**src/rtl/seg_scan.sv**
```systemverilog
// seg_scan: time-multiplexed scanner for a common-cathode multi-digit
// seven-segment display. Presents one nibble per slot on hex together with an
// active-low one-hot digit enable, inserting DEAD blank cycles at slot start.
// New values are staged in a shadow register and committed only at frame
// boundaries so a displayed number never tears.
// Optional feature: define SEG_SCAN_LZB_EN for leading-zero blanking.
module seg_scan #(
  parameter int unsigned DIGITS   = 4,
  parameter int unsigned PRESCALE = 50000,
  parameter int unsigned DEAD     = 16
) (
  input  logic                  clk,
  input  logic                  rst_n,
  input  logic                  load,
  input  logic [4*DIGITS-1:0]   data_in,
  output logic [3:0]            hex,
  output logic [DIGITS-1:0]     dig_n,
  output logic                  frame
);

  localparam int unsigned CW = (PRESCALE > 1) ? $clog2(PRESCALE) : 1;
  localparam int unsigned IW = (DIGITS > 1) ? $clog2(DIGITS) : 1;
  localparam int unsigned DW = 4 * DIGITS;

  logic [CW-1:0]     r_cnt;
  logic [IW-1:0]     r_idx;
  logic [DW-1:0]     r_pending;
  logic [DW-1:0]     r_display;
  logic [3:0]        r_hex;
  logic [DIGITS-1:0] r_dig_n;
  logic              r_bnd;
  logic              r_frame;

  logic              w_slot_end;
  logic              w_frame_end;
  logic              w_dead;
  logic              w_blank;
  logic [3:0]        w_hex;
  logic [DIGITS-1:0] w_onehot_n;

  assign w_slot_end  = (r_cnt == CW'(PRESCALE - 1));
  assign w_frame_end = w_slot_end && (r_idx == IW'(DIGITS - 1));

  // Dead-time window at the start of every slot (none when DEAD is zero)
  generate
    if (DEAD == 0) begin : g_no_dead
      assign w_dead = 1'b0;
    end else begin : g_dead
      assign w_dead = (r_cnt < CW'(DEAD));
    end
  endgenerate

  // Nibble select and active-low one-hot enable for the current digit
  always_comb begin
    w_hex      = 4'h0;
    w_onehot_n = '1;
    for (int i = 0; i < int'(DIGITS); i++) begin
      if (r_idx == IW'(i)) begin
        w_hex         = r_display[4*i +: 4];
        w_onehot_n[i] = 1'b0;
      end
    end
  end

`ifdef SEG_SCAN_LZB_EN
  // Blank a digit when it and every more significant nibble are zero; digit 0 stays lit
  always_comb begin
    logic v_run;
    v_run   = 1'b1;
    w_blank = 1'b0;
    for (int i = int'(DIGITS) - 1; i >= 1; i--) begin
      v_run = v_run && (r_display[4*i +: 4] == 4'h0);
      if (r_idx == IW'(i)) begin
        w_blank = v_run;
      end
    end
  end
`else
  assign w_blank = 1'b0;
`endif

  // Slot cycle counter and digit index
  always_ff @(posedge clk or negedge rst_n) begin
    if (!rst_n) begin
      r_cnt <= '0;
      r_idx <= '0;
    end else if (w_slot_end) begin
      r_cnt <= '0;
      r_idx <= w_frame_end ? '0 : r_idx + IW'(1);
    end else begin
      r_cnt <= r_cnt + CW'(1);
    end
  end

  // Shadow capture on load; commit to display at the frame boundary (a coincident load wins)
  always_ff @(posedge clk or negedge rst_n) begin
    if (!rst_n) begin
      r_pending <= '0;
      r_display <= '0;
    end else begin
      if (load) begin
        r_pending <= data_in;
      end
      if (w_frame_end) begin
        r_display <= load ? data_in : r_pending;
      end
    end
  end

  // Registered outputs, one cycle behind the scan state; frame aligns with new digit 0 on hex
  always_ff @(posedge clk or negedge rst_n) begin
    if (!rst_n) begin
      r_hex   <= 4'h0;
      r_dig_n <= '1;
      r_bnd   <= 1'b0;
      r_frame <= 1'b0;
    end else begin
      r_hex   <= w_hex;
      r_dig_n <= (w_dead || w_blank) ? '1 : w_onehot_n;
      r_bnd   <= w_frame_end;
      r_frame <= r_bnd;
    end
  end

  assign hex   = r_hex;
  assign dig_n = r_dig_n;
  assign frame = r_frame;

endmodule

```
**config.mk**
```make
export PLATFORM = asap7
export DESIGN_NAME = seg_scan
export DESIGN_NICKNAME = d
export VERILOG_FILES = /design/src/rtl/seg_scan.sv
export SDC_FILE = /design/constraint.sdc
export NUM_CORES = 1
export LEC_CHECK = 0
export ABC_AREA = 0
export BUFFER_PORTS_ARGS = -buffer_cell BUFx2_ASAP7_75t_R
export CORE_MARGIN = 1.2
export CORE_UTILIZATION = 64
export CORNER = TC
export DETAILED_ROUTE_END_ITERATION = 16
export HOLD_SLACK_MARGIN = 3.0
export PLACE_DENSITY = 0.95
export SETUP_SLACK_MARGIN = 40.0
export SLEW_MARGIN = 20
export SYNTH_ARGS = -nofsm -noshare
export SYNTH_HDL_FRONTEND = slang
export SYNTH_SLANG_ARGS = --single-unit
```
**constraint.sdc**
```tcl
# times in ps, capacitances in fF
create_clock -name clk -period 450 [get_ports clk]
set_input_delay 45 -clock clk [delete_from_list [all_inputs] [get_ports clk]]
set_output_delay 45 -clock clk [all_outputs]
set_load 2 [all_outputs]
```
==> out/results.tsv, run 1 <==
stage	metric	value	unit
status	status	completed	
critical_path	crit_path_start_kind	flip-flop	
cts	htreeDepth	3	
critical_path	critPathMaxFanout	17	
placement	place.port_buffers	27	
critical_path	cp_top_family	simple AND/OR/NAND/NOR gates	
sta	setup_tns	0	ps
drt	vias	2658	
sta	min_period_over_period	0.767	
pwr	ir_worst_vdd	1.30	mV
cells_and_area	insertedDiodeCount	0	
pwr	powerDensity	4880	nW/µm²
cts	numCtsBuffers	9	
worst_hold_path	hp-class	in2async	
sta	finalCriticalPeriod	345	ps
global_route	grt_pass1_wl	1130	µm
die	fp.dieW	10.5	µm
sta	hold_viol	0	
cts	cts_resized	0	
sta	finalSetupViolCount	0	
cts	cts_sinks	60	
cts	cts_tree	done	
cells_and_area	nets	367	
critical_path	cp-end-kind	flip-flop	
cells_and_area	layout-drive-gt1-share	0.371	
critical_path	required	495	ps
die	rows	29	
drt	ant_nets	0	
cells_and_area	stdcell_count	411	
cts	cts_buffer_depth	2	
die	boundaryPins	28	
pwr	finalPower	0.000243	W
critical_path	critical_path_arrival	390	ps
global_route	grt_pass1_vias	2374	
global_route	track_usage	0.0807	
synthesis	ys_ff_latch	60	
synthesis	synth_seq_area_share	0.543	
sta	fmax	2.90	GHz
critical_path	crit_path_cell_trace	OR4x1 -> OR3x1 -> BUFx3 -> NOR3x2 -> AO21x2	
global_route	grt_max_degree	61	
die	initial_core_util	0.669	
die	dieHeight	10.5	µm
cells_and_area	post-route-util	0.797	
critical_path	reg2reg_from	r_cnt[0]	
die	core	62.6	µm²
drt	wl_per_cell	1.70	µm
synthesis	synth_cell_types	31	
sta	skew	5.52	ps
critical_path	criticalPathCategory	reg2reg	
critical_path	worst_path_max_delay_cell	DFFASRHQNx1	
placement	place_hpwl	467	µm
pwr	power.leakage	35.4	nW
placement	gp_congestion	0.575	
critical_path	r2r-end	r_display[5]	
critical_path	critPathBufInv	1	
sta	rsz0062_at_grt	false	
drt	avgViaCountPerCell	6.47	
critical_path	cpPeakStageDelay	80	ps
sta	tightest_slew	182	ps
critical_path	rr_worst_depth	5	
drt	drt_first_iter_violations	91	
sta	maxSlewViolCount	0	
synthesis	synth_top_area_share	0.543	
drt	first_pass_iters	4	
cts	clock_latency	63	ps
cts	cts-root-buf	BUFx2	
die	die_area	110	µm²
cts	clk_pin_slew	32	ps
drt	drc	0	
sta	slew_headroom	0.432	
cts	cts_setup_buffers	0	
critical_path	ff2ff_setup_slack	105	ps
synthesis	netlist_area	41.9	µm²
critical_path	startpoint	r_cnt[0]	
synthesis	ys_warn_count	1	
placement	dp.cells	377	
cells_and_area	syn2layout_area_growth	19.2	%
synthesis	syn_area_per_cell	0.172	µm²
global_route	gr-total-overflow	0	
cts	hold_buffers	15	
synthesis	syn_inst	244	
synthesis	ys_top_cells_by_area	DFFASRHQNx1 (54%), OA31x2 (7.8%), OA21x2 (4.4%)	
run	maxCapViolCount	0	
drt	routed_wl	697	µm
synthesis	synth_top_area_cell	DFFASRHQNx1	
-- cell type report --
| cell class | instances | area (µm²) |
|---|---|---|
| fill | 234 | 12.7 |
| sequential | 60 | 22.7 |
| clock buffer | 14 | 1.49 |
| tie | 60 | 2.62 |
| inverter | 30 | 1.31 |
| timing repair buffer | 47 | 3.62 |
| tap | 58 | 1.69 |
| multi-input combinational | 140 | 16.2 |
| clock inverter | 2 | 0.160 |
-- logic make-up (layout without fill, tap and decap cells) --
group           after synthesis  in the layout  synth area share
xor+xnor                      9              9            0.0352
other cells                   1             60           0.00104
flops                        60             60             0.543
compound gates               68             68             0.206
simple gates                 63             63             0.147
buf+inv                      43             93            0.0676
-- flip-flops by register name, summed over array words and instances (netlist names) --
signal	cells
r_cnt	16
frame	1
dig_n	4
r_bnd	1
r_pending	16
r_display	16
hex	4
r_idx	2
-- report_power, final --
part | switching [W] | internal, W
Sequential | 0.00000177 | 0.000106
Clock | 0.0000562 | 0.0000572
Combinational | 0.0000130 | 0.00000887
-- cell usage after synthesis (all sizes together) --
cell type / number
OAI21: 4
OA211: 5
AND4: 1
AND3: 5
TIEHI: 1
OR4: 9
XNOR2: 3
AND5: 1
OR3: 9
AND2: 4
NOR2: 7
DFFASRHQN: 60
OR2: 4
NOR3: 2
OA31: 15
NAND2: 21
XOR2: 6
AO21: 25
OA21: 18
AOI21: 1
BUF: 13
INV: 30
-- worst max path at each step --
stage,to,cells past startpoint
6_report,r_display[5],5
5_1_grt,r_display[5],5
4_1_cts,r_display[5],5
3_5_place_dp,r_display[5],5
3_3_place_gp,r_display[8],5
2_1_floorplan,r_display[6],7
-- routing by layer --
metal | vias to the layer above | wire length [µm] | part of all wire | track usage
M7 | - | 0 | 0 | 0
M6 | 0 | 0 | 0 | 0
M5 | 0 | 19 | 0.027 | 0.0254
M4 | 25 | 76 | 0.11 | 0.0307
M3 | 182 | 366 | 0.53 | 0.158
M2 | 1488 | 234 | 0.34 | 0.184
M1 | 963 | - | - | -
-- stage by stage --
stage / worst slack, ps / hold slack [ps] / instance area, µm²
after floorplan: 166 / 18.3 / 44.4
after global placement: 122 / 46.9 / 46.8
after detailed placement: 114 / 48.9 / 46.8
after CTS: 108 / 3.86 / 49.5
after global routing: 98.4 / 3.40 / 49.9
final: 105 / 6.72 / 49.9
-- placed cells by master, fill, tap and decap left out, drive strengths merged --
cell type / instances
AND5: 1
OAI21: 4
AND4: 1
AND3: 5
NAND2: 21
NOR3: 2
XOR2: 6
INV: 32
XNOR2: 3
TIEHI: 60
DFFASRHQN: 60
OA31: 15
OA211: 5
OR4: 9
OR3: 9
OA21: 18
AOI21: 1
AO21: 25
OR2: 4
NOR2: 7
AND2: 4
BUF: 61
Power figures use the tool's default switching activity.
==> inputs of run 2 (changes only) <==
--- a/config.mk
+++ b/config.mk
@@ -8,11 +8,11 @@
 export ABC_AREA = 0
 export BUFFER_PORTS_ARGS = -buffer_cell BUFx2_ASAP7_75t_R
 export CORE_MARGIN = 1.2
-export CORE_UTILIZATION = 64
+export CORE_UTILIZATION = 59
 export CORNER = TC
 export DETAILED_ROUTE_END_ITERATION = 16
 export HOLD_SLACK_MARGIN = 3.0
-export PLACE_DENSITY = 0.95
+export PLACE_DENSITY = 0.92
 export SETUP_SLACK_MARGIN = 40.0
 export SLEW_MARGIN = 20
 export SYNTH_ARGS = -nofsm -noshare
==> constraint.sdc (replaced) <==
# times in ps, capacitances in fF
create_clock -name clk -period 360 [get_ports clk]
set_input_delay 36 -clock clk [delete_from_list [all_inputs] [get_ports clk]]
set_output_delay 36 -clock clk [all_outputs]
set_load 2 [all_outputs]
==> run 2 against run 1 <==
Against the previous run: non-clock buffer count rose by 3; largest cell class unchanged; wire length fell by 8.9%; sequential power rose by 25%; via count fell by 4.6%; core utilization fell by 6.1 points; setup slack got worse by 47 ps; power rose by 23%; final area barely moved; sequential cell count did not move; largest power group unchanged; critical path type unchanged.
==> out/results.tsv, run 2 (synthesis results as in run 1) <==
stage	metric	value	unit
sta	slew_headroom	0.528	
critical_path	required	404	ps
cts	cts-root-buf	BUFx2	
run	maxCapViolCount	0	
sta	min_period_over_period	0.839	
pwr	powerDensity	5980	nW/µm²
cells_and_area	insertedDiodeCount	0	
critical_path	critical_path_arrival	346	ps
worst_hold_path	hp-class	in2async	
critical_path	criticalPathCategory	reg2reg	
pwr	ir_worst_vdd	1.80	mV
critical_path	cp_top_family	simple AND/OR/NAND/NOR gates	
critical_path	cp-end-kind	flip-flop	
critical_path	cpPeakStageDelay	81	ps
sta	skew	5.29	ps
placement	placed_cell_area	47.1	µm²
placement	place_hpwl	444	µm
cts	clk_pin_slew	29	ps
critical_path	ff2ff_setup_slack	58	ps
placement	gp_congestion	0.549	
cells_and_area	stdcell_count	414	
drt	routed_wl	635	µm
placement	dp.cells	382	
cts	cts_sinks	60	
global_route	track_usage	0.0743	
sta	holdWs	6.68	ps
placement	place.port_buffers	27	
sta	finalCriticalPeriod	302	ps
critical_path	critPathMaxFanout	8	
die	fp.dieW	10.8	µm
die	boundaryPins	28	
drt	first_pass_iters	2	
critical_path	critPathBufInv	1	
cts	cts_setup_buffers	0	
cells_and_area	syn2layout_area_growth	19.2	%
critical_path	cpMostUsedCell	OR4x1	
drt	vias	2536	
die	initial_core_util	0.617	
cells_and_area	top_regs	r_cnt: 16 flops, r_display: 16 flops, r_pending: 16 flops	
cts	htreeDepth	3	
cts	cts_buffer_depth	2	
status	status	completed	
sta	hold_viol	0	
pwr	power.leakage	35.4	nW
die	rows	30	
critical_path	crit_path_cell_trace	OR4x1 -> BUFx3 -> OR4x1 -> OR3x1 -> XOR2x2	
cts	clock_latency	62	ps
critical_path	worst_path_max_delay_cell	DFFASRHQNx1	
die	core	67.8	µm²
sta	setup_tns	0	ps
cells_and_area	mostFrequentLayoutCells	DFFASRHQNx1 (60), TIEHIx1 (60), BUFx2 (55)	
sta	tightest_slew	151	ps
global_route	grt_max_degree	35	
critical_path	crit_path_start_kind	flip-flop	
pwr	finalPower	0.000298	W
global_route	grt_pass1_wl	1090	µm
sta	rsz0062_at_grt	false	
drt	ant_nets	0	
sta	fmax	3.31	GHz
cts	numCtsBuffers	9	
cts	cts_resized	0	
drt	wl_per_cell	1.53	µm
cells_and_area	fin_area	49.9	µm²
cts	cts_tree	done	
die	die_area	117	µm²
drt	drc	0	
cells_and_area	layout-drive-gt1-share	0.373	
drt	avgViaCountPerCell	6.13	
die	dieHeight	10.8	µm
global_route	grt_pass1_vias	2386	
sta	maxSlewViolCount	0	
cells_and_area	nets	370	
global_route	gr-total-overflow	0	
drt	drt_first_iter_violations	96	
sta	finalSetupViolCount	0	
run 2: changes by cell type in the layout (fill, tap and decap cells not counted):
cell,previous run,this run
INVx3,1,0
BUFx10,2,3
BUFx2,52,55
INVx4,1,0
BUFx8,2,1
BUFx3,3,5
BUFx6f,2,0
run 2: worst paths after layout:
check	to	depth (start not counted)	startpoint
max	r_cnt[12]	5	r_cnt[0]
min	r_pending[3]	2	rst_n
max reg2reg	r_cnt[12]	5	r_cnt[0]
min reg2reg	frame	1	r_bnd
max in group asynchronous	r_pending[12]	3	rst_n
min in group clk	r_pending[15]	3	data_in[15]
run 2: worst reg2reg max path, stage by stage, from the launching register on:
cell,delay (ps)
DFFASRHQNx1,81
OR4x1,49
BUFx3,29
OR4x1,53
OR3x1,39
XOR2x2,36
run 2: per-stage QoR:
step,util,worst slack (ps)
global route,0.736,52.8
floorplan,-,75.9
CTS,0.736,60.7
detailed placement,0.694,67.2
global placement,0.694,72.0
finish,0.736,58.0
run 2: where the power goes:
group	internal, W	switching, W
logic	0.0000110	0.0000156
registers	0.000133	0.00000219
clock network	0.0000715	0.0000653
run 2: layer usage:
| metal | wire [µm] | vias to the layer above | track usage |
|---|---|---|---|
| M5 | 19 | 0 | 0.0290 |
| M2 | 236 | 1390 | 0.168 |
| M3 | 309 | 159 | 0.141 |
| M4 | 70 | 20 | 0.0280 |
| M7 | 0 | - | 0 |
| M1 | - | 967 | - |
| M6 | 0 | 0 | 0 |
run 2: timing repair:
item                                    in CTS  in global routing
endpoints found under the setup margin       0                  0
hold endpoints to repair                    45                  0
hold buffers                                18                  0
run 2: final cells by class:
| cell class | count | area, µm² |
|---|---|---|
| clock buffers | 14 | 1.52 |
| flip-flops and latches | 60 | 22.7 |
| multi-input cells | 140 | 16.2 |
| tie cells | 60 | 2.62 |
| repair buffers | 50 | 3.72 |
| inverters | 30 | 1.31 |
| fillers | 302 | 17.9 |
| well taps | 60 | 1.75 |
==> inputs of run 3 (changes only) <==
--- a/config.mk
+++ b/config.mk
@@ -8,11 +8,11 @@
 export ABC_AREA = 0
 export BUFFER_PORTS_ARGS = -buffer_cell BUFx2_ASAP7_75t_R
 export CORE_MARGIN = 1.2
-export CORE_UTILIZATION = 59
+export CORE_UTILIZATION = 54
 export CORNER = TC
 export DETAILED_ROUTE_END_ITERATION = 16
 export HOLD_SLACK_MARGIN = 3.0
-export PLACE_DENSITY = 0.92
+export PLACE_DENSITY = 0.89
 export SETUP_SLACK_MARGIN = 40.0
 export SLEW_MARGIN = 20
 export SYNTH_ARGS = -nofsm -noshare
==> constraint.sdc (replaced) <==
# times in ps, capacitances in fF
create_clock -name clk -period 270 [get_ports clk]
set_input_delay 27 -clock clk [delete_from_list [all_inputs] [get_ports clk]]
set_output_delay 27 -clock clk [all_outputs]
set_load 2 [all_outputs]
==> run 3 against run 2 <==
Against the previous run: largest cell class unchanged; non-clock buffer count increased by 57; final cell count grew 16%; critical path type unchanged; highest routed layer unchanged; count of clock-buffer cells in the layout is 2 lower; sequential share of layout area down 4.9 points.
==> out/results.tsv, run 3 (synthesis results as in run 1) <==
stage	metric	value	unit
sta	finalCriticalPeriod	265	ps
sta	skew	5.27	ps
drt	routed_wl	816	µm
cts	htreeDepth	3	
drt	vias	2961	
worst_hold_path	min_path_cells	3	
global_route	track_usage	0.0832	
die	initial_core_util	0.554	
drt	drc	0	
critical_path	cpPeakStageDelay	68	ps
worst_hold_path	min_to	r_pending[6]	
cts	cts_buffer_depth	2	
critical_path	rr_worst_depth	5	
placement	place.port_buffers	27	
die	core	75.6	µm²
sta	maxSlewViolCount	0	
pwr	ir_worst_vdd	2.86	mV
cells_and_area	mostFrequentLayoutCells	BUFx2 (74), DFFASRHQNx1 (60), TIEHIx1 (60)	
cts	cts_tree	done	
critical_path	required	315	ps
pwr	finalPower	0.000375	W
sta	hold_viol	0	
pwr	power.leakage	47.0	nW
status	status	completed	
cts	cts-root-buf	BUFx2	
critical_path	crit_path_cell_trace	OR4x1 -> BUFx3 -> OR4x1 -> OR3x1 -> XOR2x2	
critical_path	r2r-end	r_cnt[12]	
cells_and_area	nets	429	
sta	min_period_over_period	0.980	
die	dieHeight	11.2	µm
cells_and_area	final_common_cell	BUFx2	
global_route	grt_pass1_vias	2748	
placement	place_hpwl	486	µm
critical_path	critical_path_arrival	310	ps
placement	dp.cells	400	
drt	wl_per_cell	1.70	µm
critical_path	cpMostUsedCell	OR4x1	
cts	numCtsBuffers	9	
drt	first_pass_iters	3	
cells_and_area	syn2layout_area_growth	33.5	%
run	maxCapViolCount	0	
worst_hold_path	hp-class	in2reg	
cts	clock_latency	61	ps
critical_path	reg2reg_from	r_cnt[3]	
sta	fmax	3.78	GHz
sta	rsz0062_at_grt	true	
critical_path	criticalPathCategory	reg2reg	
sta	slew_headroom	0.588	
critical_path	critPathMaxFanout	2	
global_route	grt_pass1_wl	1330	µm
cells_and_area	post-route-util	0.740	
global_route	gr-total-overflow	0	
cells_and_area	top_regs	r_cnt: 16 flops, r_display: 16 flops, r_pending: 16 flops	
critical_path	worst_path_max_delay_cell	DFFASRHQNx1	
cells_and_area	stdcell_count	479	
placement	gp_congestion	0.555	
sta	layout_setup_ws	5.32	ps
global_route	grt_max_degree	57	
critical_path	crit_path_start_kind	flip-flop	
drt	ant_nets	0	
placement	pre_cts_ws	6.97	ps
cts	cts_sinks	60	
worst_hold_path	hold_start	load	
cells_and_area	insertedDiodeCount	0	
die	die_area	126	µm²
die	fp.dieW	11.2	µm
sta	finalSetupViolCount	0	
critical_path	ff2ff_setup_slack	5	ps
die	boundaryPins	28	
pwr	powerDensity	6720	nW/µm²
cells_and_area	layout-drive-gt1-share	0.470	
critical_path	cp-end-kind	flip-flop	
sta	tightest_slew	132	ps
drt	avgViaCountPerCell	6.18	
drt	drt_first_iter_violations	60	
die	rows	32	
cts	clk_pin_slew	31	ps
-- run 3: cell types whose count changed in the layout (fill, tap and decap cells not counted) --
cell / previous run / this run
BUFx3: 5 / 32
INVx3: 0 / 4
OR3x1: 9 / 8
BUFx6f: 0 / 11
OR3x2: 0 / 1
BUFx4f: 0 / 1
AND2x2: 4 / 2
AND3x2: 0 / 1
AND3x1: 5 / 4
BUFx2: 55 / 74
NOR3x2: 1 / 3
BUFx10: 3 / 0
AND2x4: 0 / 2
-- run 3: worst max-delay path by stage --
stage              from            to  slack, ps  cells after the start
6_report       r_cnt[3]     r_cnt[12]          5                      5
5_1_grt        r_cnt[3]     r_cnt[12]       -0.8                      5
4_1_cts        r_cnt[1]     r_cnt[12]          6                      5
3_5_place_dp   r_cnt[6]  r_display[6]          7                      5
3_3_place_gp   r_cnt[3]  r_display[6]          9                      5
2_1_floorplan  r_cnt[0]  r_display[6]        -12                      7
-- run 3: layer usage --
metal  routed length [µm]  vias up  track usage
M3                    443      209        0.182
M7                      0        -            0
M4                     86       26       0.0210
M1                      -     1088            -
M6                      0        0            0
M5                     19        0       0.0251
M2                    267     1638        0.175
-- run 3: area by class of cell --
cell class	count	area (µm²)
Clock buffer	12	0.977
Clock inverter	4	0.292
Fill cell	292	19.7
Inverter	30	1.31
Multi-Input combinational cell	142	17.0
Sequential cell	60	22.7
Tap cell	64	1.87
Tie cell	60	2.62
Timing Repair Buffer	107	9.11
-- run 3: power by group --
part	internal (W)	switching, W
logic	0.0000183	0.0000229
registers	0.000177	0.00000295
clock network	0.0000587	0.0000957
total	0.000254	0.000122
-- run 3: timing repair --
item / 4_1_cts / 5_1_grt
hold buffers: 32 / 4
setup endpoints to repair: 30 / 31
setup buffers: 18 / 6
hold endpoints to repair: 48 / 4
pin swaps: 17 / 10
cloned: 3 / 0
gates resized for setup: 10 / 1
-- run 3: per-stage QoR --
stage               area [µm²]  hold slack [ps]  TNS, ps
finish                    55.9             5.86        0
global route              55.9             4.37    -1.54
CTS                       55.1             3.20        0
detailed placement        48.8             31.6        0
global placement          48.8             31.0        0
floorplan                 44.6            0.332     -114
-- run 3: worst max-delay path: cells and delay by family (launching register included) --
family	cells	cell delay (ps)
AND/OR/NAND/NOR	3	122
flip-flops	1	68
buffers and inverters	1	23
XOR/XNOR	1	35
